## src/rtl/display_7seg_varredura_if.sv

```systemverilog
// Display bus between the datapath (master) and the scanned seven-segment
// driver (slave): digit codes, load strobe, blanking enable, segments, anodes.
interface display_7seg_varredura_if #(
    parameter int N_DIGITOS = 4
);
    logic [4*N_DIGITOS-1:0] valores;
    logic                   carregar;
    logic                   supressao_zeros;
    logic [0:6]             decimal;
    logic [N_DIGITOS-1:0]   anodo;

    modport master (
        output valores,
        output carregar,
        output supressao_zeros,
        input  decimal,
        input  anodo
    );

    modport slave (
        input  valores,
        input  carregar,
        input  supressao_zeros,
        output decimal,
        output anodo
    );
endinterface

```

## src/rtl/display_7seg_varredura.sv

```systemverilog
// Time-multiplexed seven-segment driver: latches N 4-bit digit codes and scans
// them one digit at a time, with optional leading-zero blanking.
// Build option: define DISPLAY_7SEG_HEXA_EN to show codes 10..15 as A,b,C,d,E,F;
// otherwise those codes show segment g only as an error marker.
module display_7seg_varredura #(
    parameter int N_DIGITOS     = 4,
    parameter int DIV_VARREDURA = 50000
) (
    input  logic clk,
    input  logic rst_n,
    display_7seg_varredura_if.slave bus
);
    localparam int CW = (DIV_VARREDURA > 1) ? $clog2(DIV_VARREDURA) : 1;
    localparam int IW = (N_DIGITOS > 1) ? $clog2(N_DIGITOS) : 1;
    localparam logic [CW-1:0] CONT_MAX = CW'(DIV_VARREDURA - 1);
    localparam logic [IW-1:0] IDX_MAX  = IW'(N_DIGITOS - 1);

    logic [4*N_DIGITOS-1:0] valores_reg;
    logic [CW-1:0]          cont_reg;
    logic [IW-1:0]          indice_reg;
    logic [0:6]             decimal_reg;
    logic [N_DIGITOS-1:0]   anodo_reg;

    logic [3:0]             digito [N_DIGITOS];
    logic [N_DIGITOS-1:0]   apagavel;
    logic [N_DIGITOS-1:0]   anodo_next;
    logic [3:0]             codigo;
    logic                   apagar;
    logic [0:6]             segmentos;
    logic [0:6]             decimal_next;

    // Split the latched vector into individual digit codes
    generate
        for (genvar gi = 0; gi < N_DIGITOS; gi++) begin : g_digito
            assign digito[gi] = valores_reg[4*gi +: 4];
        end
    endgenerate

    // Digit i>0 may be blanked when it and every more significant digit are 0
    always_comb begin
        logic todos_zero;
        apagavel   = '0;
        todos_zero = 1'b1;
        for (int i = N_DIGITOS - 1; i >= 1; i--) begin
            todos_zero  = todos_zero && (valores_reg[4*i +: 4] == 4'd0);
            apagavel[i] = todos_zero;
        end
    end

    // Select the active digit's code, blank flag and one-hot anode
    always_comb begin
        codigo     = 4'd0;
        apagar     = 1'b0;
        anodo_next = '0;
        for (int i = 0; i < N_DIGITOS; i++) begin
            if (indice_reg == IW'(i)) begin
                codigo        = digito[i];
                apagar        = apagavel[i];
                anodo_next[i] = 1'b1;
            end
        end
    end

    // Code to a..g segment pattern (bit 0 = a)
    always_comb begin
        segmentos = 7'b0000001;
        unique case (codigo)
            4'd0:  segmentos = 7'b1111110;
            4'd1:  segmentos = 7'b0110000;
            4'd2:  segmentos = 7'b1101101;
            4'd3:  segmentos = 7'b1111001;
            4'd4:  segmentos = 7'b0110011;
            4'd5:  segmentos = 7'b1011011;
            4'd6:  segmentos = 7'b1011111;
            4'd7:  segmentos = 7'b1110000;
            4'd8:  segmentos = 7'b1111111;
            4'd9:  segmentos = 7'b1111011;
`ifdef DISPLAY_7SEG_HEXA_EN
            4'd10: segmentos = 7'b1110111;
            4'd11: segmentos = 7'b0011111;
            4'd12: segmentos = 7'b1001110;
            4'd13: segmentos = 7'b0111101;
            4'd14: segmentos = 7'b1001111;
            4'd15: segmentos = 7'b1000111;
`else
            4'd10, 4'd11, 4'd12,
            4'd13, 4'd14, 4'd15: segmentos = 7'b0000001;
`endif
            default: segmentos = 7'b0000001;
        endcase
        decimal_next = (bus.supressao_zeros && apagar) ? 7'b0000000 : segmentos;
    end

    // Load register, prescaler, digit index and registered outputs
    always_ff @(posedge clk) begin
        if (!rst_n) begin
            valores_reg <= '0;
            cont_reg    <= '0;
            indice_reg  <= '0;
            decimal_reg <= '0;
            anodo_reg   <= '0;
        end else begin
            if (bus.carregar) begin
                valores_reg <= bus.valores;
            end
            if (cont_reg == CONT_MAX) begin
                cont_reg   <= '0;
                indice_reg <= (indice_reg == IDX_MAX) ? '0 : indice_reg + 1'b1;
            end else begin
                cont_reg <= cont_reg + 1'b1;
            end
            decimal_reg <= decimal_next;
            anodo_reg   <= anodo_next;
        end
    end

    assign bus.decimal = decimal_reg;
    assign bus.anodo   = anodo_reg;

endmodule

```

## src/flat_wrapper.sv

```systemverilog
// flat-port wrapper written by rule: the top's interface ports become plain ports
module display_7seg_varredura_flat 
#(
    parameter int N_DIGITOS     = 4,
    parameter int DIV_VARREDURA = 50000
)
  (clk, rst_n, bus_valores, bus_carregar, bus_supressao_zeros, bus_decimal, bus_anodo);
  display_7seg_varredura_if #(.N_DIGITOS(N_DIGITOS)) bus_i ();
  input  logic clk;
  input  logic rst_n;
  input wire logic [$bits(bus_i.valores)-1:0] bus_valores;
  input wire logic [$bits(bus_i.carregar)-1:0] bus_carregar;
  input wire logic [$bits(bus_i.supressao_zeros)-1:0] bus_supressao_zeros;
  output wire logic [$bits(bus_i.decimal)-1:0] bus_decimal;
  output wire logic [$bits(bus_i.anodo)-1:0] bus_anodo;
  assign bus_i.valores = bus_valores;
  assign bus_i.carregar = bus_carregar;
  assign bus_i.supressao_zeros = bus_supressao_zeros;
  assign bus_decimal = bus_i.decimal;
  assign bus_anodo = bus_i.anodo;
  display_7seg_varredura #(.N_DIGITOS(N_DIGITOS), .DIV_VARREDURA(DIV_VARREDURA)) u_core (.clk(clk), .rst_n(rst_n), .bus(bus_i));
endmodule
```

## config.mk

```make
export PLATFORM = asap7
export DESIGN_NAME = display_7seg_varredura_flat
export DESIGN_NICKNAME = d
export VERILOG_FILES = /design/src/rtl/display_7seg_varredura_if.sv /design/src/rtl/display_7seg_varredura.sv /design/src/flat_wrapper.sv
export SDC_FILE = /design/constraint.sdc
export NUM_CORES = 1
export LEC_CHECK = 0
export BUFFER_PORTS_ARGS = -buffer_cell BUFx4_ASAP7_75t_R
export CAP_MARGIN = 20
export CORE_ASPECT_RATIO = 1.5
export CORE_MARGIN = 1
export CORE_UTILIZATION = 40
export CORNER = BC
export CTS_BUF_LIST = BUFx4_ASAP7_75t_R BUFx8_ASAP7_75t_R
export DETAILED_ROUTE_END_ITERATION = 10
export GPL_TIMING_DRIVEN = 0
export PLACE_DENSITY_LB_ADDON = 0.3
export RECOVER_POWER = 100
export SYNTH_ARGS = -nofsm -noshare
export SYNTH_HDL_FRONTEND = slang
export SYNTH_SLANG_ARGS = --single-unit
```

## constraint.sdc

```tcl
# times in ps, capacitances in fF
create_clock -name clk -period 340 [get_ports clk]
set_clock_uncertainty 5 [all_clocks]
set_input_delay 34 -clock clk [delete_from_list [all_inputs] [get_ports clk]]
set_output_delay 34 -clock clk [all_outputs]
set_load 1 [all_outputs]
```

Word level (Yosys, flattened, before mapping). Memory sizes are Yosys's and may differ from the RTL's. A register that Yosys moved wholly into a read port is not among the register bits. Index checks and enable logic that the tools add are counted.

$add $sub $neg: 2. Multiply operators: 0. Div/mod/pow operators: 0. $lt $le $gt $ge: 0. Equal/unequal tests: 4. Shift-type cells: 0. Muxes and demuxes: 12. Bitwise gates (word level): 1. Reduce and logical (&&, ||, !) cells: 9.

Operator list (count): adder 16 x 1 -> 16 bit, second input constant (1); equality test 16 bit, second input constant (1); two-way mux 4 bit (4); logical NOT 4 bit (3); two-way mux 1 bit (7); equality test 2 bit, second input constant (2); OR reduction 2 bit (2); logical AND 1 bit (3); adder 2 x 1 -> 2 bit, second input constant (1); equality test 2 x 1 -> 1 bit, second input constant (1); logical NOT 2 bit (1); two-way mux 2 bit (1); inverter 1 bit (1).

Register bits: 38. Latch bits: 0. RAM bits: 0. Bits in read-only memories: 112. Memories: 1.

Memory list: (name not given) (depth 16, width 7, rd ports 1, clocked after memory_dff 1, write ports 0, line display_7seg_varredura.sv:67) `unique case (codigo)`.

Logic depth before layout (Yosys ltp). Gate-level depths: netlist of run 1.

Word-level depth: 8. Depth in mapped cells: 7. Gate-level depth less buffers: 5.

Worst setup path after synthesis of run 1. OpenSTA, ideal clock, no wires.

Kind: reg2reg. Start point: register u_core.cont_reg[0]. End point: register u_core.cont_reg[15]. Setup time: 14.9 ps. Arrival: 201.9 ps. Data required time: 320.1 ps. Setup slack: 118.2 ps. Cell stages (with the launch flop): 6. Path buffers: 0. Clock period less this slack: 221.8 ps. Cells stage by stage: DFFHQNx1 -> OR5x1 -> OR3x1 -> OR5x1 -> XOR2x2 -> AND2x4.

Cells in the longest elaborated chain, start to end: 2. Elaborated cells between the ends (all ways): 3.

Ends and longest elaborated chain: start: declaration (line display_7seg_varredura.sv:19) `logic [CW-1:0] cont_reg;`; start signal: assignment (line display_7seg_varredura.sv:110) `cont_reg <= cont_reg + 1'b1;`; branches (longest 2 deep; another with adder 16 x 1 -> 16 bit).

Parallel ways; which one is timed is not known. A chain may end at the register's enable or synchronous reset.

Final worst setup path of run 1.
Start point: register u_core.cont_reg[0]. End point: register u_core.cont_reg[7].

The elaborated chain is that of the path after synthesis.

==> impl_metrics.ini, run 1 <==
[sta]
fin_crit_ps = 237
setup_ws_ps = 103
rsz0062_at_grt = no
report.final.hold_viol_count = 0
setup_tns_ps = 0
timing.final.setup_violations = 0
slew_headroom_pct = 83.3
achievable-frequency_ghz = 4.22
final_period_utilization_pct = 69.7
worst_pin_slew_ps = 53.3
timing_max_transition_violations_final = 0

[clocking]
cts_tree = built
clk_pin_slew_worst_paths_ps = 19
hold_buffers = 0
cts_inserted_buffers = 5
cts.path.max_buffers = 2
worst_skew_pair.late_latency_ps = 43
htree_levels = 2
cts_resized = 0
clock-sinks = 45
cts_root_buf = BUFx4_ASAP7_75t_R
cts_post_setup_buffers_inserted = 0

[layout]
count_of_filler_cells_inserted_in_the_layout = 411
syn_to_final_growth_pct = 19.0
diodes = 0
drive_above_1_share_pct = 40.8
sequential_cell_area_um2 = 13.1
cell_area_after_layout_um2 = 37.2
multiInputGateArea_um2 = 16.3
design.final.nets = 285
finalCoreUtilization_pct = 49.2

[power]
leakage_power_total_nw = 22.0
powerDensity_nw_per_um2 = 10500
max-vdd-ir-drop_mv = 2.48
design_power_w = 0.000390

[worst_setup_path]
cells_along_the_critical_path = OR4x1 -> OR4x1 -> OR5x1 -> AND2x4 -> BUFx2 -> AND3x2
path_max_fanout = 10
cpMaxStageDelayCell = DFFHQNx1_ASAP7_75t_R
cp_data_arrival_time_ps = 273
worst_setup_path_end_kind = flop
required_ps = 376
worst_setup_path_start_kind = flop
critical-path-max-stage-delay_ps = 52
crit_top_cell = OR4x1_ASAP7_75t_R
type_of_the_worst_setup_path = flop to flop

[floorplanning]
die_area_um2 = 118
row_count = 39
initial_utilization_pct = 41.3
boundaryPins = 31
die_width_um = 9.22
core_region_area_um2 = 75.6
die_boundary_height_um = 12.8

[logic_synthesis]
sequential_fraction_of_the_synthesis_area_pct = 42.0
yosysWarningCount = 1
synth_net_count = 249
ys_seq_elements = 45
yosysTopAreaCell = DFFHQNx1_ASAP7_75t_R
netlist.area_leader.share_pct = 42.0
netlist_instances = 229
post_synth_main_area_contributors = DFFHQNx1_ASAP7_75t_R (42%), NAND2x1_ASAP7_75t_R (10%), OA211x2_ASAP7_75t_R (8.2%), AO211x2_ASAP7_75t_R (4.5%), AND3x1_ASAP7_75t_R (3.9%)
average_footprint_of_a_synthesized_cell_um2 = 0.137
ys_types = 28
syn-cell-area_um2 = 31.3

[flow_run]
maxCapViolCount = 0

[route]
detail-route-antenna-nets = 0
drt-wirelength-per-cell_um = 1.40
route.detailed.vias_per_inst = 5.75
drc_errors = 0
final_wirelength_um = 479
initialDrtViolationCount = 32
detailroute.via_count = 1973
firstDrtPassIters = 3

[global_route]
busiest_layer = M3
grt_util_m2_pct = 9.40
global_route_m4_usage_pct = 2.36
grt_pass1_vias = 1997
track_usage_pct = 5.40
wire_length_of_the_first_global_routing_pass_um = 822
grt_max_degree = 13
gr-total-overflow = 0
grt_util_m3_pct = 11.9

[worst_hold_path]
worstHoldPathType = primary input to flop

[run_status]
run_status = completed

[placed_design]
hpwl_detailed_um = 387
place.port_buffers = 29
gp_congestion = 0.487
placedInstanceArea_um2 = 36.5
pre_cts_slack_ps = 107
-- cell type report --
type	count	share of cell area (%)
Multi-Input combinational cell	150	43.7
Sequential cell	45	35.3
Timing Repair Buffer	29	7.95
Tap cell	78	6.11
Inverter	23	2.70
Buffer	11	2.16
Clock buffer	7	2.12
-- final timing paths --
kind | to | startpoint | slack [ps] | cells after the start
max | u_core.cont_reg[7] | u_core.cont_reg[0] | 103 | 6
min | u_core.valores_reg[15] | bus_valores[15] | 9 | 2
max reg2reg | u_core.cont_reg[7] | u_core.cont_reg[0] | 103 | 6
min reg2reg | u_core.cont_reg[14] | u_core.cont_reg[14] | 42 | 2
-- stage by stage --
step,hold slack (ps),cells
global placement,42.2,336
floorplan,39.7,229
global route,7.37,343
detailed placement,41.9,336
finish,9.35,343
CTS,9.38,343
-- cells by family (layout without fill, tap and decap cells) --
group                  count (synthesis)  after routing  share of synthesized area [%]
flip-flops                            45             45                           42.0
XOR/XNOR                               3              3                           1.54
AND/OR/NAND/NOR                       95             95                           28.2
AO/OA/AOI/OAI                         52             52                           22.2
buffers and inverters                 34             70                           6.02
-- cells in the final DEF (no fill, tap or decap), types with 2 or more instances in the layout --
cell type	n
AO211x2_ASAP7_75t_R	6
INVx1_ASAP7_75t_R	23
OA211x2_ASAP7_75t_R	22
OAI21x1_ASAP7_75t_R	3
OA21x2_ASAP7_75t_R	6
AND2x2_ASAP7_75t_R	7
AND3x2_ASAP7_75t_R	9
AND3x1_ASAP7_75t_R	14
BUFx2_ASAP7_75t_R	11
OR3x1_ASAP7_75t_R	6
AND2x4_ASAP7_75t_R	2
AO21x1_ASAP7_75t_R	4
NAND2x1_ASAP7_75t_R	36
OR5x1_ASAP7_75t_R	4
XOR2x2_ASAP7_75t_R	2
DFFHQNx1_ASAP7_75t_R	45
AOI211x1_ASAP7_75t_R	4
OR2x2_ASAP7_75t_R	5
BUFx4_ASAP7_75t_R	35
AOI21x1_ASAP7_75t_R	4
OR4x1_ASAP7_75t_R	7
NOR2x1_ASAP7_75t_R	3
-- cells in the mapped netlist --
library cell          instances
BUFx6f_ASAP7_75t_R            1
AND2x2_ASAP7_75t_R            7
AND4x1_ASAP7_75t_R            1
AO21x1_ASAP7_75t_R            4
OR4x1_ASAP7_75t_R             7
OAI22x1_ASAP7_75t_R           1
OR2x2_ASAP7_75t_R             5
AOI21x1_ASAP7_75t_R           4
INVx1_ASAP7_75t_R            23
BUFx2_ASAP7_75t_R            10
AND5x1_ASAP7_75t_R            1
OR5x1_ASAP7_75t_R             4
NAND2x1_ASAP7_75t_R          36
NOR2x1_ASAP7_75t_R            3
DFFHQNx1_ASAP7_75t_R         45
OAI21x1_ASAP7_75t_R           3
AOI211x1_ASAP7_75t_R          4
AO22x1_ASAP7_75t_R            1
AND3x1_ASAP7_75t_R           14
OA21x2_ASAP7_75t_R            6
AO211x2_ASAP7_75t_R           6
XOR2x2_ASAP7_75t_R            2
XNOR2x2_ASAP7_75t_R           1
OR3x1_ASAP7_75t_R             6
AO31x2_ASAP7_75t_R            1
AND3x2_ASAP7_75t_R            9
AND2x4_ASAP7_75t_R            2
OA211x2_ASAP7_75t_R          22
-- critical path, delay by kind of cell (launching register included) --
| family | cells | cell delay (ps) |
|---|---|---|
| and+or+nand+nor | 5 | 152 |
| buffers and inverters | 1 | 22 |
| DFF | 1 | 52 |
-- per-layer routing --
layer	routed length (um)	up-vias
M1	-	870
M2	176	1018
M3	254	62
M4	29	23
M5	18	0
M6	0	0
M7	0	-
-- power breakdown --
group,leakage [nW],switching (W),total [W],internal [W]
Clock,0.609,0.0000603,0.000116,0.0000555
Sequential,7.26,0.00000799,0.000216,0.000208
Combinational,14.2,0.0000229,0.0000580,0.0000351
Power figures use the tool's default switching activity.
==> run 2, diff against run 1 <==
Settings changed: ABC_AREA from default to 1.
Clock period 340 ps to 220 ps, I/O delays scaled along.
==> run 2 against run 1 <==
Synthesized cell count increased by 13%; register-to-register slack got worse by 87 ps; utilization grew 2.0 points; flip-flop and latch count unchanged; cell area rose by 9.1%; power rose by 57%; sequential share of layout area is 2.9 points lower; clock power increased by 55%; critical path depth increased by 2; fmax is 16% higher; final cell count is 15% higher; die area rose by 4.7%; critical path type unchanged; critical endpoint is now u_core.bus.decimal[4]; largest power group unchanged.
==> impl_metrics.ini, run 2 <==
[worst_setup_path]
type_of_the_worst_setup_path = flop to flop
worstReg2RegEnd = u_core.bus.decimal[4]
r2r_cells = 8
worst_setup_path_end_kind = flop
critical_path.n_buffers_inverters = 2
critical-path-max-stage-delay_ps = 59
path_max_fanout = 7
required_ps = 251
worst_setup_path_start_kind = flop
r2r_start = u_core.indice_reg[1]
cells_along_the_critical_path = NOR2x2 -> INVx4 -> OAI21x1 -> OAI21x1 -> BUFx3 -> NAND2x1 -> OA21x2 -> NOR2x1
dominant_delay_contributor_by_cell_family_on_the_critical_path = flip-flops
cpMaxStageDelayCell = DFFHQNx1_ASAP7_75t_R
worst-r2r-setup-slack_ps = 16
cp_data_arrival_time_ps = 236
crit_top_cell = OAI21x1_ASAP7_75t_R

[logic_synthesis]
synth_net_count = 279
post_synth_main_area_contributors = DFFHQNx1_ASAP7_75t_R (40%), NAND2x1_ASAP7_75t_R (9.0%), NOR2x1_ASAP7_75t_R (6.6%), AOI21x1_ASAP7_75t_R (6.4%), OA21x2_ASAP7_75t_R (4.9%)
average_footprint_of_a_synthesized_cell_um2 = 0.128
yosysWarningCount = 1
synth_commonest_cells = DFFHQNx1_ASAP7_75t_R (45), INVx1_ASAP7_75t_R (35), NAND2x1_ASAP7_75t_R (34)
ys_types = 26
sequential_fraction_of_the_synthesis_area_pct = 39.7
netlist_instances = 259
yosys_most_used_dff = DFFHQNx1_ASAP7_75t_R
yosysTopAreaCell = DFFHQNx1_ASAP7_75t_R
synthArstFlopShare_pct = 0
syn-cell-area_um2 = 33.1
netlist.area_leader.share_pct = 39.7
yosys.cell_count.top_type = DFFHQNx1_ASAP7_75t_R
ys_seq_elements = 45

[layout]
sequential_cell_area_um2 = 13.1
layout.cells.most_common_list = DFFHQNx1_ASAP7_75t_R (45), INVx1_ASAP7_75t_R (36), NAND2x1_ASAP7_75t_R (34), BUFx4_ASAP7_75t_R (34), NOR2x1_ASAP7_75t_R (25)
finalCoreUtilization_pct = 51.2
diodes = 0
design.final.nets = 335
multiInputGateArea_um2 = 17.5
cell_area_after_layout_um2 = 40.6
drive_above_1_share_pct = 35.9
layout.cells.most_common = DFFHQNx1_ASAP7_75t_R
count_of_filler_cells_inserted_in_the_layout = 438
syn_to_final_growth_pct = 22.8

[floorplanning]
die_boundary_height_um = 13.1
boundaryPins = 31
die_width_um = 9.42
initial_utilization_pct = 41.7
die_area_um2 = 124
row_count = 40
core_region_area_um2 = 79.3

[route]
detailroute.via_count = 2143
drt-wirelength-per-cell_um = 1.36
initialDrtViolationCount = 20
detail-route-antenna-nets = 0
route.detailed.vias_per_inst = 5.43
drc_errors = 0
final_wirelength_um = 538
firstDrtPassIters = 4

[global_route]
track_usage_pct = 5.64
wire_length_of_the_first_global_routing_pass_um = 913
gr-total-overflow = 0
grt_max_degree = 13
grt_pass1_vias = 2145

[worst_hold_path]
worst_hold_path.num_cells = 3
worstHoldPathType = primary input to flop
min_from = bus_valores[7]
worstHoldEndpoint = u_core.valores_reg[7]

[clocking]
cts_root_buf = BUFx4_ASAP7_75t_R
clock-sinks = 45
cts.path.max_buffers = 2
htree_levels = 2
cts_resized = 0
worst_skew_pair.late_latency_ps = 43
cts_inserted_buffers = 5
cts_tree = built
clk_pin_slew_worst_paths_ps = 18

[placed_design]
placedInstanceArea_um2 = 38.2
gp_congestion = 0.518
hpwl_detailed_um = 426
pre_cts_slack_ps = 6.08
place.port_buffers = 28

[sta]
final_period_utilization_pct = 92.9
timing.final.setup_violations = 0
worst_pin_slew_ps = 58.3
report.final.hold_viol_count = 0
setup_tns_ps = 0
setup_ws_ps = 15.5
slew_headroom_pct = 81.8
fin_crit_ps = 204
timing_max_transition_violations_final = 0
achievable-frequency_ghz = 4.89
rsz0062_at_grt = no

[power]
powerDensity_nw_per_um2 = 15100
leakage_power_total_nw = 24.1
max-vdd-ir-drop_mv = 4.36

[flow_run]
maxCapViolCount = 0

[run_status]
run_status = completed
-- run 2: power breakdown --
group          switching, W  internal [W]  leakage, nW
clock network     0.0000944     0.0000858        0.609
logic             0.0000459     0.0000553         16.2
registers         0.0000101      0.000322         7.27
-- run 2: cell type report --
class | count | area share, %
Buffer | 6 | 1.26
Clock buffer | 7 | 1.94
Inverter | 41 | 4.81
Multi-Input combinational cell | 167 | 43.0
Sequential cell | 45 | 32.3
Tap cell | 80 | 5.75
Timing Repair Buffer | 49 | 10.9
-- run 2: per-layer routing --
metal	vias to the layer above	track usage (%)	routed length (um)
M1	937	-	-
M2	1124	10.1	185
M3	61	12.5	298
M4	21	2.30	31
M5	0	2.35	22
M6	0	0	0
M7	-	0	0
-- run 2: timing repair --
action | 4_1_cts | 5_1_grt
hold buffers | 15 | 0
setup endpoints to repair | 0 | 8
setup buffers | 0 | 6
endpoints found under the hold margin | 15 | 0
-- run 2: worst max path at each step --
| stage | slack (ps) | from | cells after the start | to |
|---|---|---|---|---|
| 3_5_place_dp | 6 | u_core.indice_reg[1] | 8 | u_core.bus.decimal[1] |
| 6_report | 16 | u_core.indice_reg[1] | 8 | u_core.bus.decimal[4] |
| 2_1_floorplan | 21 | u_core.indice_reg[1] | 8 | u_core.bus.decimal[1] |
| 4_1_cts | 7 | u_core.indice_reg[1] | 8 | u_core.bus.decimal[1] |
| 5_1_grt | 6 | u_core.indice_reg[1] | 8 | u_core.bus.decimal[2] |
| 3_3_place_gp | 7 | u_core.indice_reg[1] | 8 | u_core.bus.decimal[3] |
-- run 2: through the flow --
stage / cells / hold WS (ps) / total power (W)
6_report: 395 / 4.51 / 0.000614
2_1_floorplan: 259 / 22.1 / 0.000409
4_1_cts: 389 / 3.79 / 0.000615
5_1_grt: 395 / 2.29 / 0.000633
3_3_place_gp: 367 / 39.5 / 0.000436
3_5_place_dp: 367 / 39.5 / 0.000436
-- run 2: worst register-to-register path, stage by stage (launching register included) --
cell	delay, ps
DFFHQNx1_ASAP7_75t_R	59
NOR2x2_ASAP7_75t_R	29
INVx4_ASAP7_75t_R	12
OAI21x1_ASAP7_75t_R	10
OAI21x1_ASAP7_75t_R	30
BUFx3_ASAP7_75t_R	23
NAND2x1_ASAP7_75t_R	9
OA21x2_ASAP7_75t_R	15
NOR2x1_ASAP7_75t_R	7
-- run 2: cells by family (layout without fill, tap and decap cells) --
logic type	Yosys count	after routing	share of synthesized area, %
buf+inv	47	103	7.50
xor+xnor	5	5	2.47
compound gates	62	62	20.5
flops	45	45	39.7
simple gates	100	100	29.9
==> run 3, diff against run 2 <==
--- a/config.mk
+++ b/config.mk
@@ -14,4 +14,5 @@
 export CORNER = BC
 export CTS_BUF_LIST = BUFx4_ASAP7_75t_R BUFx8_ASAP7_75t_R
+export CTS_CLUSTER_SIZE = 10
 export DETAILED_ROUTE_END_ITERATION = 10
 export GPL_TIMING_DRIVEN = 0
==> constraint.sdc (replaced) <==
# times in ps, capacitances in fF
create_clock -name clk -period 220 [get_ports clk]
set_clock_uncertainty 5 [all_clocks]
set_input_delay 44 -clock clk [delete_from_list [all_inputs] [get_ports clk]]
set_output_delay 44 -clock clk [all_outputs]
set_load 1 [all_outputs]
==> run 3 against run 2 <==
Sequential share of layout area rose by 0.90 points; via count fell by 3.8%; routed wire length fell by 0.56%; combinational power fell by 5%; utilization fell by 1.4 points; clock power barely moved; non-clock buffer count fell by 15; power fell by 0.90%.
==> impl_metrics.ini, run 3 (synthesized netlist as in run 2, its figures left out) <==
[sta]
rsz0062_at_grt = no
report.final.hold_viol_count = 0
timing.final.setup_violations = 0
slew_headroom_pct = 81.7
achievable-frequency_ghz = 4.87
worst_pin_slew_ps = 58.5
setup_tns_ps = 0
timing_max_transition_violations_final = 0
final_period_utilization_pct = 93.3
fin_crit_ps = 205

[worst_setup_path]
type_of_the_worst_setup_path = flop to flop
cpMaxStageDelayCell = DFFHQNx1_ASAP7_75t_R
required_ps = 248
cells_along_the_critical_path = BUFx6f -> INVx1 -> NAND2x1 -> OAI21x1 -> OAI21x1 -> INVx1 -> AO21x1 -> AOI21x1
cp_data_arrival_time_ps = 233
path_max_fanout = 8
critical-path-max-stage-delay_ps = 40
launching_element_of_the_worst_setup_path = u_core.indice_reg[0]
dominant_delay_contributor_by_cell_family_on_the_critical_path = compound AO/OA/AOI/OAI gates
worst_setup_path_end_kind = flop
critical_path.n_buffers_inverters = 3
r2r_start = u_core.indice_reg[0]
worst_setup_path_start_kind = flop

[clocking]
cts_resized = 0
clock-sinks = 45
clk_pin_slew_worst_paths_ps = 18
cts.path.max_buffers = 2
hold_buffers = 0
worst_skew_pair.late_latency_ps = 43
cts_inserted_buffers = 5
cts_tree = built
htree_levels = 2
cts_root_buf = BUFx4_ASAP7_75t_R

[power]
max-vdd-ir-drop_mv = 4.35
powerDensity_nw_per_um2 = 15400
leakage_power_total_nw = 23.4

[floorplanning]
die_width_um = 9.42
row_count = 40
core_region_area_um2 = 79.3
initial_utilization_pct = 41.7
boundaryPins = 31
die_area_um2 = 124
die_boundary_height_um = 13.1

[route]
m3RoutedLength_um = 295
route.detailed.vias_per_inst = 5.42
m2_length_um = 180
wl_m4_um = 36
final_wirelength_um = 535
drc_errors = 0
detail-route-antenna-nets = 0
dr.max_layer_used = M5
initialDrtViolationCount = 21
firstDrtPassIters = 4
detailroute.via_count = 2061
drt-wirelength-per-cell_um = 1.41

[layout]
syn_to_final_growth_pct = 19.5
layout.cells.most_common_list = DFFHQNx1_ASAP7_75t_R (45), INVx1_ASAP7_75t_R (36), NAND2x1_ASAP7_75t_R (34), BUFx4_ASAP7_75t_R (34), NOR2x1_ASAP7_75t_R (25)
drive_above_1_share_pct = 32.7
diodes = 0
design.final.nets = 320
sequential_cell_area_um2 = 13.1
multiInputGateArea_um2 = 17.5
cell_area_after_layout_um2 = 39.5
layout.cells.most_common = DFFHQNx1_ASAP7_75t_R
count_of_filler_cells_inserted_in_the_layout = 443

[global_route]
grt_pass1_vias = 2075
wire_length_of_the_first_global_routing_pass_um = 904
grt_max_degree = 13
track_usage_pct = 5.63
gr-total-overflow = 0

[worst_hold_path]
worstHoldPathType = primary input to flop
min_from = bus_valores[7]

[placed_design]
gp_congestion = 0.518
placedInstanceArea_um2 = 38.2
place.port_buffers = 28
hpwl_detailed_um = 426

[run_status]
run_status = completed

[flow_run]
maxCapViolCount = 0
==> run 3: changes by cell type in the layout (fill, tap and decap cells not counted) <==
| cell | change |
|---|---|
| BUFx2_ASAP7_75t_R | -15 |
==> run 3: repair_timing <==
item / CTS / global route
setup endpoints to repair: 0 / 8
setup buffers: 0 / 6
hold endpoints to repair: 0 / 0
==> run 3: path summary, 6_finish.rpt <==
| check | to | slack, ps | cells after the start |
|---|---|---|---|
| setup reg to reg | u_core.bus.decimal[6] | 15 | 8 |
| hold reg to reg | u_core.cont_reg[2] | 41 | 2 |
| setup / recovery | u_core.bus.decimal[6] | 15 | 8 |
| hold / removal | u_core.valores_reg[7] | 15 | 2 |
==> run 3: metrics by stage <==
| stage | utilization [%] | hold slack (ps) | worst slack (ps) | total power [W] | instances |
|---|---|---|---|---|---|
| after global routing | 49.8 | 12.8 | 5.65 | 0.000627 | 380 |
| after CTS | 49.2 | 13.9 | 7.31 | 0.000609 | 374 |
| after detailed placement | 48.2 | 41.2 | 6.08 | 0.000436 | 367 |
| after global placement | 48.2 | 40.2 | 6.93 | 0.000436 | 367 |
| final | 49.8 | 14.7 | 14.7 | 0.000609 | 380 |
| after floorplan | - | 39.3 | 21.1 | 0.000409 | 259 |
==> run 3: power by group <==
group | switching [W] | internal, W | total, W | leakage, nW
clock | 0.0000946 | 0.0000858 | 0.000180 | 0.609
combinational | 0.0000446 | 0.0000509 | 0.0000955 | 15.5
sequential | 0.0000101 | 0.000322 | 0.000333 | 7.27
total | 0.000149 | 0.000459 | 0.000609 | 23.4
==> run 3: cell type report <==
type / instances / share of cell area (%)
multi-input combinational: 167 / 44.2
inverter: 41 / 4.95
tap: 80 / 5.91
timing repair buffer: 34 / 8.45
buffer: 6 / 1.29
sequential: 45 / 33.2
clock buffer: 7 / 1.99
==> run 3: per-layer routing <==
| metal | track usage (%) | up-vias |
|---|---|---|
| M1 | - | 907 |
| M2 | 9.97 | 1077 |
| M3 | 12.4 | 56 |
| M4 | 2.57 | 21 |
| M5 | 2.29 | 0 |
| M6 | 0 | 0 |
| M7 | 0 | - |
